File: config.mk
export PLATFORM = asap7
export DESIGN_NAME = probe_request_scheduler_flat
export DESIGN_NICKNAME = d
export VERILOG_FILES = /design/src/rtl/probe_request_scheduler_if.sv /design/src/rtl/probe_request_scheduler.sv /design/src/flat_wrapper.sv
export SDC_FILE = /design/constraint.sdc
export NUM_CORES = 1
export LEC_CHECK = 0
export ABC_AREA = 1
export CELL_PAD_IN_SITES_DETAIL_PLACEMENT = 1
export CELL_PAD_IN_SITES_GLOBAL_PLACEMENT = 2
export CORE_MARGIN = 1
export CORE_UTILIZATION = 44
export CORNER = BC
export CTS_CLUSTER_SIZE = 20
export DETAILED_ROUTE_END_ITERATION = 6
export DONT_BUFFER_PORTS = 1
export PLACE_DENSITY = 0.95
export SETUP_SLACK_MARGIN = 5.0
export SLEW_MARGIN = 20
export SYNTH_ARGS = -nofsm -noshare
export SYNTH_HDL_FRONTEND = slang
export SYNTH_SLANG_ARGS = --single-unit
export TNS_END_PERCENT = 10
File: constraint.sdc
# times in ps, capacitances in fF
create_clock -name clk -period 780 [get_ports clk]
set_clock_uncertainty 10 [all_clocks]
set_input_delay 156 -clock clk [delete_from_list [all_inputs] [get_ports clk]]
set_output_delay 156 -clock clk [all_outputs]
set_load 1 [all_outputs]
File: src/rtl/probe_request_scheduler_if.sv
// probe_request_scheduler_if: memory read request/response port between scheduler and memory
interface probe_request_scheduler_if;
  logic        req_valid_out;
  logic        req_ready_in;
  logic [63:0] req_addr_out;
  logic        rsp_valid_in;
  modport master (output req_valid_out, req_addr_out, input req_ready_in, rsp_valid_in);
  modport slave  (input req_valid_out, req_addr_out, output req_ready_in, rsp_valid_in);
endinterface

File: src/rtl/probe_request_scheduler.sv
// probe_request_scheduler: walks [start, end) by step issuing capped outstanding memory reads
module probe_request_scheduler #(
  parameter int MAX_OUTSTANDING = 16,
  parameter int OUTST_W = 5
) (
  input  logic                          clk,
  input  logic                          rst,
  input  logic                          go_in,
  input  logic [63:0]                   start_in,
  input  logic [63:0]                   end_in,
  input  logic [63:0]                   step_in,
  probe_request_scheduler_if.master     req,
  output logic                          busy_out,
  output logic                          done_out,
  output logic                          err_out,
  output logic [63:0]                   issued_count_out
);
  typedef enum logic [1:0] {IDLE, ISSUE, DRAIN, DONE} state_t;
  localparam logic [OUTST_W-1:0] MAX_O = OUTST_W'(MAX_OUTSTANDING);
  state_t state_q, state_d;
  logic [63:0] addr_q, addr_d, end_q, end_d, step_q, step_d, issued_q, issued_d;
  logic [OUTST_W-1:0] outst_q, outst_d;
  logic err_q, err_d;
  logic go_acc, fire, rsp, exhausted, stray_rsp;
  logic [64:0] next;
  always_ff @(posedge clk) begin
    if (rst) state_q <= IDLE;
    else state_q <= state_d;
  end
  always_ff @(posedge clk) begin
    if (rst) begin
      addr_q   <= '0;
      end_q    <= '0;
      step_q   <= '0;
      issued_q <= '0;
      outst_q  <= '0;
      err_q    <= 1'b0;
    end else begin
      addr_q   <= addr_d;
      end_q    <= end_d;
      step_q   <= step_d;
      issued_q <= issued_d;
      outst_q  <= outst_d;
      err_q    <= err_d;
    end
  end
  always_comb begin
    state_d = state_q;
    case (state_q)
      IDLE:    if (go_in) state_d = (start_in >= end_in || step_in == '0) ? DONE : ISSUE;
      ISSUE:   if (fire && exhausted) state_d = DRAIN;
      DRAIN:   if (outst_q == '0) state_d = DONE;
      default: state_d = IDLE;
    endcase
  end
  // 65-bit sum so a carry out of the address space ends the job instead of wrapping
  always_comb begin
    go_acc    = (state_q == IDLE) && go_in;
    fire      = req.req_valid_out && req.req_ready_in;
    rsp       = req.rsp_valid_in;
    next      = {1'b0, addr_q} + {1'b0, step_q};
    exhausted = next[64] || (next[63:0] >= end_q);
    stray_rsp = rsp && !fire && (outst_q == '0);
    addr_d    = go_acc ? start_in : (fire && !exhausted) ? next[63:0] : addr_q;
    end_d     = go_acc ? end_in : end_q;
    step_d    = go_acc ? step_in : step_q;
    issued_d  = go_acc ? '0 : issued_q + 64'(fire);
    outst_d   = (fire && !rsp) ? outst_q + 1'b1 : (rsp && !fire && outst_q != '0) ? outst_q - 1'b1 : outst_q;
    err_d     = go_acc ? (step_in == '0 && start_in < end_in) : (err_q || stray_rsp);
  end
  always_comb begin
    req.req_valid_out = (state_q == ISSUE) && (outst_q < MAX_O);
    req.req_addr_out  = addr_q;
    busy_out          = state_q != IDLE;
    done_out          = state_q == DONE;
    err_out           = err_q;
    issued_count_out  = issued_q;
  end
endmodule

File: src/flat_wrapper.sv
// flat-port wrapper written by rule: the top's interface ports become plain ports
module probe_request_scheduler_flat 
#(
  parameter int MAX_OUTSTANDING = 16,
  parameter int OUTST_W = 5
)
  (clk, rst, go_in, start_in, end_in, step_in, busy_out, done_out, err_out, issued_count_out, req_req_valid_out, req_req_addr_out, req_req_ready_in, req_rsp_valid_in);
  probe_request_scheduler_if req_i ();
  input  logic clk;
  input  logic rst;
  input  logic go_in;
  input  logic [63:0] start_in;
  input  logic [63:0] end_in;
  input  logic [63:0] step_in;
  output logic busy_out;
  output logic done_out;
  output logic err_out;
  output logic [63:0] issued_count_out;
  output wire logic [$bits(req_i.req_valid_out)-1:0] req_req_valid_out;
  output wire logic [$bits(req_i.req_addr_out)-1:0] req_req_addr_out;
  input wire logic [$bits(req_i.req_ready_in)-1:0] req_req_ready_in;
  input wire logic [$bits(req_i.rsp_valid_in)-1:0] req_rsp_valid_in;
  assign req_req_valid_out = req_i.req_valid_out;
  assign req_req_addr_out = req_i.req_addr_out;
  assign req_i.req_ready_in = req_req_ready_in;
  assign req_i.rsp_valid_in = req_rsp_valid_in;
  probe_request_scheduler #(.MAX_OUTSTANDING(MAX_OUTSTANDING), .OUTST_W(OUTST_W)) u_core (.clk(clk), .rst(rst), .go_in(go_in), .start_in(start_in), .end_in(end_in), .step_in(step_in), .req(req_i), .busy_out(busy_out), .done_out(done_out), .err_out(err_out), .issued_count_out(issued_count_out));
endmodule
# Word-level counts from Yosys, hierarchy flattened

Cells that the tools add are included.

Register bits after elaboration: 264
Input port bits: 197
Word-level logic and storage cells: 56

Add/sub/neg operators: 4
Magnitude comparators: 4
Equality and inequality tests: 6
Mux-type cells: 10
Reduce and logical (&&, ||, !) cells: 25

Operators with widths:

| operator                                                               | number |
|---|---|
| 64-bit >= comparator                                                   | 2 |
| 64-bit two-way mux                                                     | 2 |
| 64-bit by 64-bit adder with 65-bit output                              | 1 |
| 64-bit by 1-bit adder with 64-bit output                               | 1 |
| 64-bit zero test                                                       | 1 |
| 64-bit less-than comparator                                            | 1 |
| 1-bit logical AND                                                      | 10 |
| 5-bit two-way mux                                                      | 2 |
| 2-bit two-way mux                                                      | 4 |
| 2-bit one-hot mux with 3 select lines                                  | 1 |
| 2-bit nonzero test                                                     | 3 |
| 5-bit by 1-bit adder with 5-bit output (second input constant)         | 1 |
| 5-bit zero test                                                        | 1 |
| 5-bit less-than comparator (second input constant)                     | 1 |
| 5-bit nonzero test                                                     | 1 |
| 5-bit by 1-bit subtractor with 5-bit output (second input constant)    | 1 |
| 2-bit equality test (second input constant)                            | 2 |
| 2-bit by 1-bit != test with 1-bit output (second input constant)       | 2 |
| 1-bit zero test                                                        | 3 |
| 1-bit logical OR                                                       | 3 |
| 3-bit AND reduction                                                    | 1 |
| 2-bit by 1-bit equality test with 1-bit output (second input constant) | 1 |
| 2-bit zero test                                                        | 1 |
| 2-bit != test (second input constant)                                  | 1 |
| other kinds (2)                                                        | 2 |

# Longest topological paths before layout

Gate-level depths: netlist of run 1.

Depth after elaboration: 8
Mapped depth: 25
Gate-level depth less buffers: 24

# Worst setup path after synthesis of run 1

No wires, ideal clock.

Path type: input to register
Start: input port req_req_ready_in
End: register u_core.issued_q[21], in the netlist u_core.issued_count_out[21]
Arrival time: 465.6 ps
Setup slack: 289.1 ps
Stages: 14
Buffers on the path: 0
Path through: NAND2x1 > NOR2x1 > AND3x1 > AND3x1 > NAND2x1 > NOR2x1 > AND3x1 > AND3x1 > AND2x2 > AND3x2 > AND2x2 > AND3x1 > AO21x1 > AND3x1

Longest elaborated chain between the ends: 2

RTL lines:

| element                                  | RTL line                      | RTL |
|---|---|---|
| start, declared                          | flat_wrapper.sv:21            | `input wire logic [$bits(req_i.req_ready_in)-1:0] req_req_ready_in;` |
| 1-bit logical AND                        | probe_request_scheduler.sv:59 | `fire = req.req_valid_out && req.req_ready_in;` |
| 64-bit by 1-bit adder with 64-bit output | probe_request_scheduler.sv:67 | `issued_d = go_acc ? '0 : issued_q + 64'(fire);` |
| end signal, assigned                     | probe_request_scheduler.sv:42 | `issued_q <= issued_d;` |
| end, declared                            | probe_request_scheduler.sv:21 | `logic [63:0] addr_q, addr_d, end_q, end_d, step_q, step_d, issued_q, issued_d;` |

Every way passes these cells.
A chain may end at the register's enable or synchronous reset.

# Final worst setup path of run 1

Start: register u_core.addr_q[1], in the netlist u_core.req.req_addr_out[1]
End: register u_core.addr_q[23], in the netlist u_core.req.req_addr_out[23]

Longest elaborated chain between the ends: 6

RTL lines:

| element                                       | RTL line                      | RTL |
|---|---|---|
| start, declared                               | probe_request_scheduler.sv:21 |  |
| start signal, assigned                        | probe_request_scheduler.sv:39 | `addr_q <= addr_d;` |
| 64-bit by 64-bit adder with 65-bit output (*) | probe_request_scheduler.sv:61 | `next = {1'b0, addr_q} + {1'b0, step_q};` |
| 64-bit >= comparator                          | probe_request_scheduler.sv:62 | `exhausted = next[64] \|\| (next[63:0] >= end_q);` |
| 1-bit logical OR                              | probe_request_scheduler.sv:62 |  |
| 1-bit zero test                               | probe_request_scheduler.sv:64 | `addr_d = go_acc ? start_in : (fire && !exhausted) ? next[63:0] : addr_q;` |
| 1-bit logical AND                             | probe_request_scheduler.sv:64 |  |
| 2-bit nonzero test (no source line)           | -                             |  |

Every way passes the cells marked *; elsewhere a longest branch is shown, timed or not. The select of a mux whose other input is x is not followed.

==> results.cfg, run 1 <==
[setup_path]
critPathKind = reg2reg
worstReg2RegEnd = u_core.req.req_addr_out[23]
worst_setup_path_end_kind = flip-flop
critical_path_depth = 24
arrival_ps = 616
slowest_delay_ps = 49
worstPathMaxFanout = 20
cp_slowest_cell = DFFHQNx1
cp_cell_sequence = INVx1, FAx1, NOR2x1, NAND2x1, NOR2x1, OAI21x1, AOI21x1, INVx3, AOI21x1, INVx2, NAND2x1, NAND2x1, AOI21x1, NOR2x2, NOR2x2, NAND2x2, NOR2x2, NAND2x2, NOR2x2, OAI21x1, NAND3x2, BUFx6f, NAND3x2, AOI21x1
cp_num_buf_inv = 4
reg2reg_from = u_core.req.req_addr_out[1]
r2r_setup_slack_ps = 217
crit_start = u_core.req.req_addr_out[1]
reg2reg_depth = 24
cp-endpoint = u_core.req.req_addr_out[23]
worst_ep_required_time_ps = 833
critPathLaunchType = flip-flop
crit_family = simple AND/OR/NAND/NOR gates

[synthesis]
synth_warnings = 1
synth-seq-cells = 264
yosys.area.top_type = DFFHQNx1
netlist.area_leader.share_pct = 20.2
ys_top_cells_by_area = DFFHQNx1 (20%), AOI21x1 (12%), NOR2x1 (9.7%), OAI21x1 (7.2%), INVx1 (6.5%)
syn_inst = 3323
seq_area_frac_synth_pct = 20.2
synth_fp_nets = 3524
ys_types = 48
synth.most_common_cell = INVx1
async_reset_ff_share_pct = 0
ys.flop_type = DFFHQNx1
syn-cell-area_um2 = 381
synth_common_cells = INVx1 (566), NOR2x1 (422), AOI21x1 (376), NAND2x1 (266), DFFHQNx1 (264)
syn_avg_cell_area_um2 = 0.115

[clock_network]
hold_buffers = 0
clock_latency_ps = 72
cts_setup_buffers = 0
cts_buffer_depth = 3
htree_levels = 1
postCtsResizedCells = 0
cts_root_buf = BUFx8
clk_pin_slew_ps = 13
clock-sinks = 264
cts_tree = built
cts_made_buffers = 18

[cells_and_area]
area_growth_pct = 2.20
antenna_cells = 0
drive_gt1_share_pct = 18.1
nNetsFinal = 3475
num-fill-cells = 5884

[floorplan]
io_pins = 329
die_w_um = 31.4
coreArea_um2 = 857
start_util_pct = 44.4
die_area_um2 = 987
fp-row-count = 108
die_y_um = 31.4

[timing]
period_share_pct = 72.2
rsz0062_at_grt = no
hold_viol_final = 0
relSlewSlack_pct = 23.9
tightest_slew_ps = 243
slew_viol_final = 0
finalSetupViolations = 0
fin_setup_tns_ps = 0
min_period_ps = 563
max_freq_mhz = 1780

[grt]
grt_pass1_vias = 26200
overflow = 0
grt_use_total_pct = 12.3
grt_max_degree = 172
grt_pass1_wl_mm = 15.3

[detailed_routing]
drt.antenna.violating_nets = 0
first_pass_iters = 5
wire_per_inst_um = 2.93
m2Wirelength_mm = 3.86
detailroute.via_count = 28200
routed_wl_mm = 10.4
drc = 0
via_per_inst = 7.94
wl_m4_mm = 1.28
drt_iter0_markers = 336
route.m3.wl_mm = 4.87

[place]
port_buffers = 0
detailed_place_hpwl_mm = 8.62
gp_congestion = 0.607

[pwr]
vdd.ir_drop.worst_v = 0.00228
leakage_nw = 245
power.density_nw_per_um2 = 7510
p_total_mw = 2.92

[status]
status = finished clean

[min_path]
hp-class = reg2reg

[run]
maxCapViolations = 0
-- worst min path at each step --
stage / end / start / cells after the start / slack, ps
2_1_floorplan: u_core.outst_q[1] / u_core.outst_q[1] / 1 / 27
3_3_place_gp: u_core.outst_q[1] / u_core.outst_q[1] / 1 / 29
3_5_place_dp: u_core.outst_q[1] / u_core.outst_q[1] / 1 / 29
4_1_cts: u_core.outst_q[1] / u_core.outst_q[1] / 1 / 29
5_1_grt: u_core.outst_q[1] / u_core.outst_q[1] / 1 / 30
6_report: u_core.outst_q[1] / u_core.outst_q[1] / 1 / 29
-- placed cells by master, fill, tap and decap left out, types with 51 or more instances in the layout --
master      n
XNOR2x2    51
AND3x1    153
AOI21x1   376
AND2x2    139
NAND2x1   266
DFFHQNx1  264
XOR2x2     77
OAI21x1   236
AO22x1    135
AO21x1     84
OA21x2     84
NAND3x2    61
INVx1     566
NOR2x1    421
-- state kept, by name (all words and copies together) (netlist names) --
| signal | cells |
|---|---|
| u_core.outst_q | 5 |
| u_core.err_out | 1 |
| u_core.end_q | 64 |
| u_core.step_q | 64 |
| u_core.issued_count_out | 64 |
| u_core.state_q | 2 |
| u_core.req.req_addr_out | 64 |
-- cell families (layout without fill, tap and decap cells) --
kind of cell             after synthesis  after routing  synth area share (%)
AND/OR/NAND/NOR                     1244           1244                  34.3
XOR/XNOR                             129            129                  5.44
flip-flops                           264            264                  20.2
adder cells (fa/ha/maj)               39             39                  1.42
buffers and inverters                692            652                  9.56
AO/OA/AOI/OAI                        955            955                  29.1
-- metal layers --
metal	part of all wire [%]	up-vias	GRT usage (%)
M4	12	271	5.17
M7	0	-	0
M2	37	15600	27.4
M6	0.0096	0	0
M1	-	10800	-
M5	3.9	6	2.84
M3	47	1495	24.6
-- final cells by class --
cell class	instances	area (µm²)	area share, %
Clock buffer	24	6.18	1.59
Multi-Input combinational cell	2367	267	68.7
Clock inverter	5	0.773	0.199
Timing Repair Buffer	15	2.48	0.637
Tap cell	271	7.90	2.03
Inverter	608	27.3	7.02
Sequential cell	264	77.0	19.8
-- through the flow --
step / setup WS [ps] / hold WS, ps / area [µm²] / cells / utilization, %
floorplan: 289 / 27.0 / 381 / 3323 / -
CTS: 221 / 29.0 / 388 / 3550 / 45.3
global route: 197 / 30.3 / 389 / 3554 / 45.4
detailed placement: 229 / 28.8 / 381 / 3521 / 44.4
finish: 217 / 28.8 / 389 / 3554 / 45.4
global placement: 238 / 28.8 / 381 / 3521 / 44.4
-- power by group --
| group | internal (mW) | switching, mW | total (mW) |
|---|---|---|---|
| Combinational | 0.623 | 1.10 | 1.72 |
| Sequential | 0.659 | 0.105 | 0.763 |
| Clock | 0.227 | 0.210 | 0.437 |
Power figures use the tool's default switching activity.
==> run 2, diff against run 1 <==
- ABC_AREA: 1 -> 0
- CORE_UTILIZATION: 44 -> 41
- PLACE_DENSITY: 0.95 -> 0.91
- clock period: 780 -> 520 ps (I/O delays scaled with it)
==> run 2 against run 1 <==
Cell area down 7.5%. Power rose by 36%. Clock-buffer cell count rose by 3. Combinational power is 26% higher. Clock power grew 59%. Synthesized cell count fell by 15%. Sequential cell count unchanged. Sequential power increased by 45%.
==> results.cfg, run 2 <==
[floorplan]
die_y_um = 30.8
fp-row-count = 106
coreArea_um2 = 822
die_w_um = 30.8
start_util_pct = 41.3
die_area_um2 = 947
io_pins = 329

[cells_and_area]
area_growth_pct = 6.07
antenna_cells = 0
instances_no_fill = 3131
final_cell_mix = INVx1 (277), NAND2x1 (252), DFFHQNx1 (245)
num-fill-cells = 5155
final_common_cell = INVx1
multi_input_area_um2 = 238
final_util_pct = 43.8
nNetsFinal = 3056
drive_gt1_share_pct = 41.9
register_area_um2 = 77.3

[grt]
grt_max_degree = 79
grt_pass1_wl_mm = 15.4
grt_use_total_pct = 13.2
overflow = 0
grt_pass1_vias = 25500

[synthesis]
ys_top_cells_by_area = DFFHQNx1 (23%), OA211x2 (7.6%), NAND2x1 (6.5%), XNOR2x2 (6.5%), AND2x2 (4.6%)
yosys.area.top_type = DFFHQNx1
syn-cell-area_um2 = 339
async_reset_ff_share_pct = 0
syn_avg_cell_area_um2 = 0.120
netlist.area_leader.share_pct = 22.7
synth-seq-cells = 264
ys_types = 45
seq_area_frac_synth_pct = 22.7
synth_common_cells = INVx1 (280), DFFHQNx1 (264), NAND2x1 (253), OA211x2 (221), AND2x2 (179)
synth_warnings = 1
ys.flop_type = DFFHQNx1
synth_fp_nets = 3024
syn_inst = 2823
synth.most_common_cell = INVx1

[clock_network]
clock-sinks = 264
hold_buffers = 0
clk_pin_slew_ps = 21
clock_latency_ps = 71
cts_tree = built
cts_root_buf = BUFx8
htree_levels = 1
cts_buffer_depth = 3
cts_made_buffers = 18

[detailed_routing]
via_per_inst = 9.06
detailroute.via_count = 28400
drc = 0
wl_m4_mm = 1.45
first_pass_iters = 4
drt.antenna.violating_nets = 0
wire_per_inst_um = 3.52
drt_iter0_markers = 693
route.m3.wl_mm = 5.29
routed_wl_mm = 11.0
m2Wirelength_mm = 3.83

[setup_path]
worst_setup_path_end_kind = flip-flop
critPathLaunchType = flip-flop
critPathKind = reg2reg
worstPathMaxFanout = 13
reg2reg_depth = 20
worst_ep_required_time_ps = 567
crit_start = u_core.step_q[1]
cp-endpoint = u_core.req.req_addr_out[55]
reg2reg_from = u_core.step_q[1]
arrival_ps = 561
r2r_setup_slack_ps = 6
worstReg2RegEnd = u_core.req.req_addr_out[55]

[timing]
tightest_slew_ps = 264
min_period_ps = 514
hold_viol_final = 0
rsz0062_at_grt = yes
period_share_pct = 98.9
relSlewSlack_pct = 17.5
finalSetupViolations = 0
slew_viol_final = 0
max_freq_mhz = 1940

[pwr]
power.density_nw_per_um2 = 11000
leakage_nw = 257
vdd.ir_drop.worst_v = 0.00391
p_total_mw = 3.97

[status]
status = finished clean

[place]
gp_congestion = 0.644
detailed_place_hpwl_mm = 8.75
port_buffers = 0
placed_cells = 3068

[min_path]
hp-class = in2reg

[run]
maxCapViolations = 0
-- run 2: cell types whose count changed after synthesis, moves of 53 or more --
cell | previous run | this run
XNOR2x2 | 51 | 138
AND3x1 | 155 | 102
OAI21x1 | 236 | 63
AND4x1 | 28 | 107
OR3x1 | 4 | 123
NAND3x2 | 61 | 0
BUFx2 | 66 | 164
OR2x2 | 5 | 86
INVx1 | 566 | 280
OA211x2 | 12 | 221
AOI21x1 | 376 | 36
AO22x1 | 135 | 30
NOR2x1 | 422 | 67
-- run 2: kinds of logic after synthesis --
family                     after synthesis  share of synthesized area (%)
adders and majority gates               73                           2.91
xor gates and xnor gates               233                           11.0
DFF                                    264                           22.7
AOI/OAI and AO/OA                      746                           27.1
buffers and inverters                  450                           7.33
and+or+nand+nor                       1057                           28.9
-- run 2: repair_timing --
item	CTS	global route
endpoints found under the setup margin	23	47
cloned	0	6
gates resized for setup	5	39
pin swaps	2	17
setup buffers	3	23
-- run 2: layer usage --
metal	global-route usage (%)	part of all wire, %
M2	28.8	35
M4	5.04	13
M5	3.03	4.0
M6	0	0.054
M7	0	0
M3	27.1	48
-- run 2: worst min-delay path by stage --
stage,endpoint,from,depth (start not counted)
global route,u_core.req.req_addr_out[17],start_in[17],1
detailed placement,u_core.err_out,u_core.err_out,2
finish,u_core.req.req_addr_out[57],start_in[57],1
CTS,u_core.req.req_addr_out[17],start_in[17],1
global placement,u_core.err_out,u_core.err_out,2
floorplan,u_core.err_out,u_core.err_out,2
-- run 2: per-stage QoR --
step / hold WS (ps) / area, µm² / TNS [ps] / worst slack (ps)
finish: 23.2 / 360 / 0 / 5.73
floorplan: 35.7 / 339 / -477 / -60.7
CTS: 18.3 / 356 / 0 / 6.13
detailed placement: 37.8 / 348 / -21.9 / -11.1
global placement: 37.8 / 348 / -4.97 / -4.97
global route: 18.4 / 360 / 0 / 0.427
-- run 2: worst max-delay path: stages, from the launching register on --
cell and delay (ps):
DFFHQNx1 43, INVx2 13, FAx1 21, MAJx2 27
AOI21x1 18, AND4x1 28, OA31x2 22, BUFx3 20
OR4x1 15, AND5x1 35, XNOR2x2 27, OA211x2 30
AO31x2 16, AO21x1 15, AO221x1 25, AO21x2 23
AO21x2 32, BUFx4f 27, OR3x1 25, NAND2x1 8
AO21x1 12
-- run 2: power by group --
part           internal (mW)  leakage, nW  switching [mW]
Combinational           1.08          206            1.08
Sequential             0.964         43.7           0.148
Clock                  0.389         7.29           0.307
Total                   2.43          257            1.54
-- run 2: final cells by class --
class,count,share of cell area [%]
sequential,264,21.5
clock buffer,27,1.99
tap,266,2.15
clock inverter,3,0.0770
timing repair buffer,180,4.77
inverter,281,3.44
multi-input combinational,2110,66.1
==> run 3, diff against run 2 <==
- CORE_ASPECT_RATIO: not set -> 1.1
==> run 3 against run 2 <==
Routed wire length fell by 1.3%. Clock-buffer cell count fell by 7. First-iteration DRC count is 7.8% lower. Combinational power barely moved. Critical path depth decreased by 1. Non-clock buffer count up 9. Global-route usage barely moved. Sequential share of layout area about the same. Sequential cell count is the same. Critical endpoint is now u_core.req.req_addr_out[0].
==> results.cfg, run 3 (same netlist as run 2, synthesis figures left out) <==
[floorplan]
start_util_pct = 41.4
die_area_um2 = 947
die_w_um = 29.4
io_pins = 329
fp-row-count = 111
coreArea_um2 = 821
die_y_um = 32.2

[status]
status = finished clean

[setup_path]
cp_cell_sequence = XOR2x2, OA211x2, OA221x2, OR4x1, OR4x1, AND5x2, XNOR2x2, OA211x2, AO31x2, AO21x1, AO221x1, BUFx3, AOI21x1, OA21x2, BUFx12f, BUFx6f, AND3x1, OA21x2, OA21x2
slowest_delay_ps = 54
worst_setup_path_end_kind = flip-flop
worstPathMaxFanout = 12
critPathKind = reg2reg
crit_top_cell = OA21x2
worst_ep_required_time_ps = 568
cp_slowest_cell = DFFHQNx2
critPathLaunchType = flip-flop
arrival_ps = 561

[cells_and_area]
area_growth_pct = 6.13
drive_gt1_share_pct = 41.6
final_util_pct = 43.9
instances_no_fill = 3144
nNetsFinal = 3063
register_area_um2 = 77.1
final_common_cell = INVx1
num-fill-cells = 5216
final_cell_mix = INVx1 (278), NAND2x1 (253), DFFHQNx1 (253)
multi_input_area_um2 = 238
antenna_cells = 0

[grt]
overflow = 0
grt_pass1_wl_mm = 15.5
grt_pass1_vias = 25700
grt_use_total_pct = 13.2
grt_max_degree = 105

[timing]
period_share_pct = 98.7
hold_viol_final = 0
min_period_ps = 513
fin_setup_tns_ps = 0
tightest_slew_ps = 222
slew_viol_final = 0
max_freq_mhz = 1950
relSlewSlack_pct = 30.5
finalSetupViolations = 0
rsz0062_at_grt = yes

[place]
gp_congestion = 0.640
placed_cells = 3094
detailed_place_hpwl_mm = 8.69
port_buffers = 0

[clock_network]
hold_buffers = 0
cts_buffer_depth = 3
clk_pin_slew_ps = 21
clock_latency_ps = 71
clock-sinks = 264
cts_made_buffers = 17
cts_root_buf = BUFx8
htree_levels = 1
cts_tree = built

[detailed_routing]
wl_m4_mm = 1.36
drt.antenna.violating_nets = 0
detailroute.via_count = 28100
m2Wirelength_mm = 3.71
routed_wl_mm = 10.9
first_pass_iters = 4
via_per_inst = 8.93
drc = 0
wire_per_inst_um = 3.46
route.m3.wl_mm = 5.38
drt_iter0_markers = 639

[pwr]
vdd.ir_drop.worst_v = 0.00616
p_total_mw = 3.88
leakage_nw = 257
power.density_nw_per_um2 = 10800

[run]
maxCapViolations = 0

[min_path]
hp-class = in2reg
run 3: changes by cell type in the layout (fill, tap and decap cells not counted), moves of 2 or more:
cell,previous run,this run
DFFHQNx1,245,253
DFFHQNx2,19,11
BUFx6f,13,19
AND5x1,15,11
AND5x2,0,4
BUFx3,161,165
BUFx12,3,0
BUFx16f,17,14
BUFx4f,5,2
INVx5,2,0
run 3: final timing paths:
| path | startpoint | slack [ps] | endpoint | cells past startpoint |
|---|---|---|---|---|
| max | u_core.step_q[25] | 7 | u_core.req.req_addr_out[0] | 19 |
| min | start_in[10] | 23 | u_core.req.req_addr_out[10] | 1 |
| max reg2reg | u_core.step_q[25] | 7 | u_core.req.req_addr_out[0] | 19 |
| min reg2reg | u_core.err_out | 38 | u_core.err_out | 2 |
run 3: area by class of cell:
type / count / area share (%)
tap: 278 / 2.25
sequential: 264 / 21.4
timing repair buffer: 189 / 5.05
multi-input combinational: 2109 / 66.2
inverter: 281 / 3.43
clock buffer: 20 / 1.57
clock inverter: 3 / 0.0810
run 3: power by group:
part           internal (mW)  switching (mW)
registers              0.962           0.150
logic                   1.09            1.08
clock network          0.310           0.296
run 3: critical path, delay by kind of cell, from the launching register on:
kind	cells	cell delay, ps
xor+xnor	2	51
flops	1	54
buf+inv	3	49
simple gates	4	103
compound gates	10	216
run 3: routing by layer:
layer | global-route usage, % | share of wire [%]
M3 | 28.0 | 49
M5 | 2.95 | 3.9
M6 | 0 | 0.046
M2 | 27.7 | 34
M7 | 0 | 0
M4 | 5.20 | 13
run 3: per-stage QoR:
stage	hold slack, ps	area (µm²)	setup slack (ps)
after global placement	37.3	350	-6.23
final	23.3	360	6.97
after CTS	17.8	358	4.20
after global routing	19.7	360	2.65
after detailed placement	37.8	350	-11.2
after floorplan	35.7	339	-60.7
run 3: repair_timing:
action	in CTS	in global routing
gates resized for setup	15	17
cloned	3	0
endpoints found under the hold margin	0	0
pin swaps	13	30
setup buffers	7	18
endpoints found under the setup margin	31	54
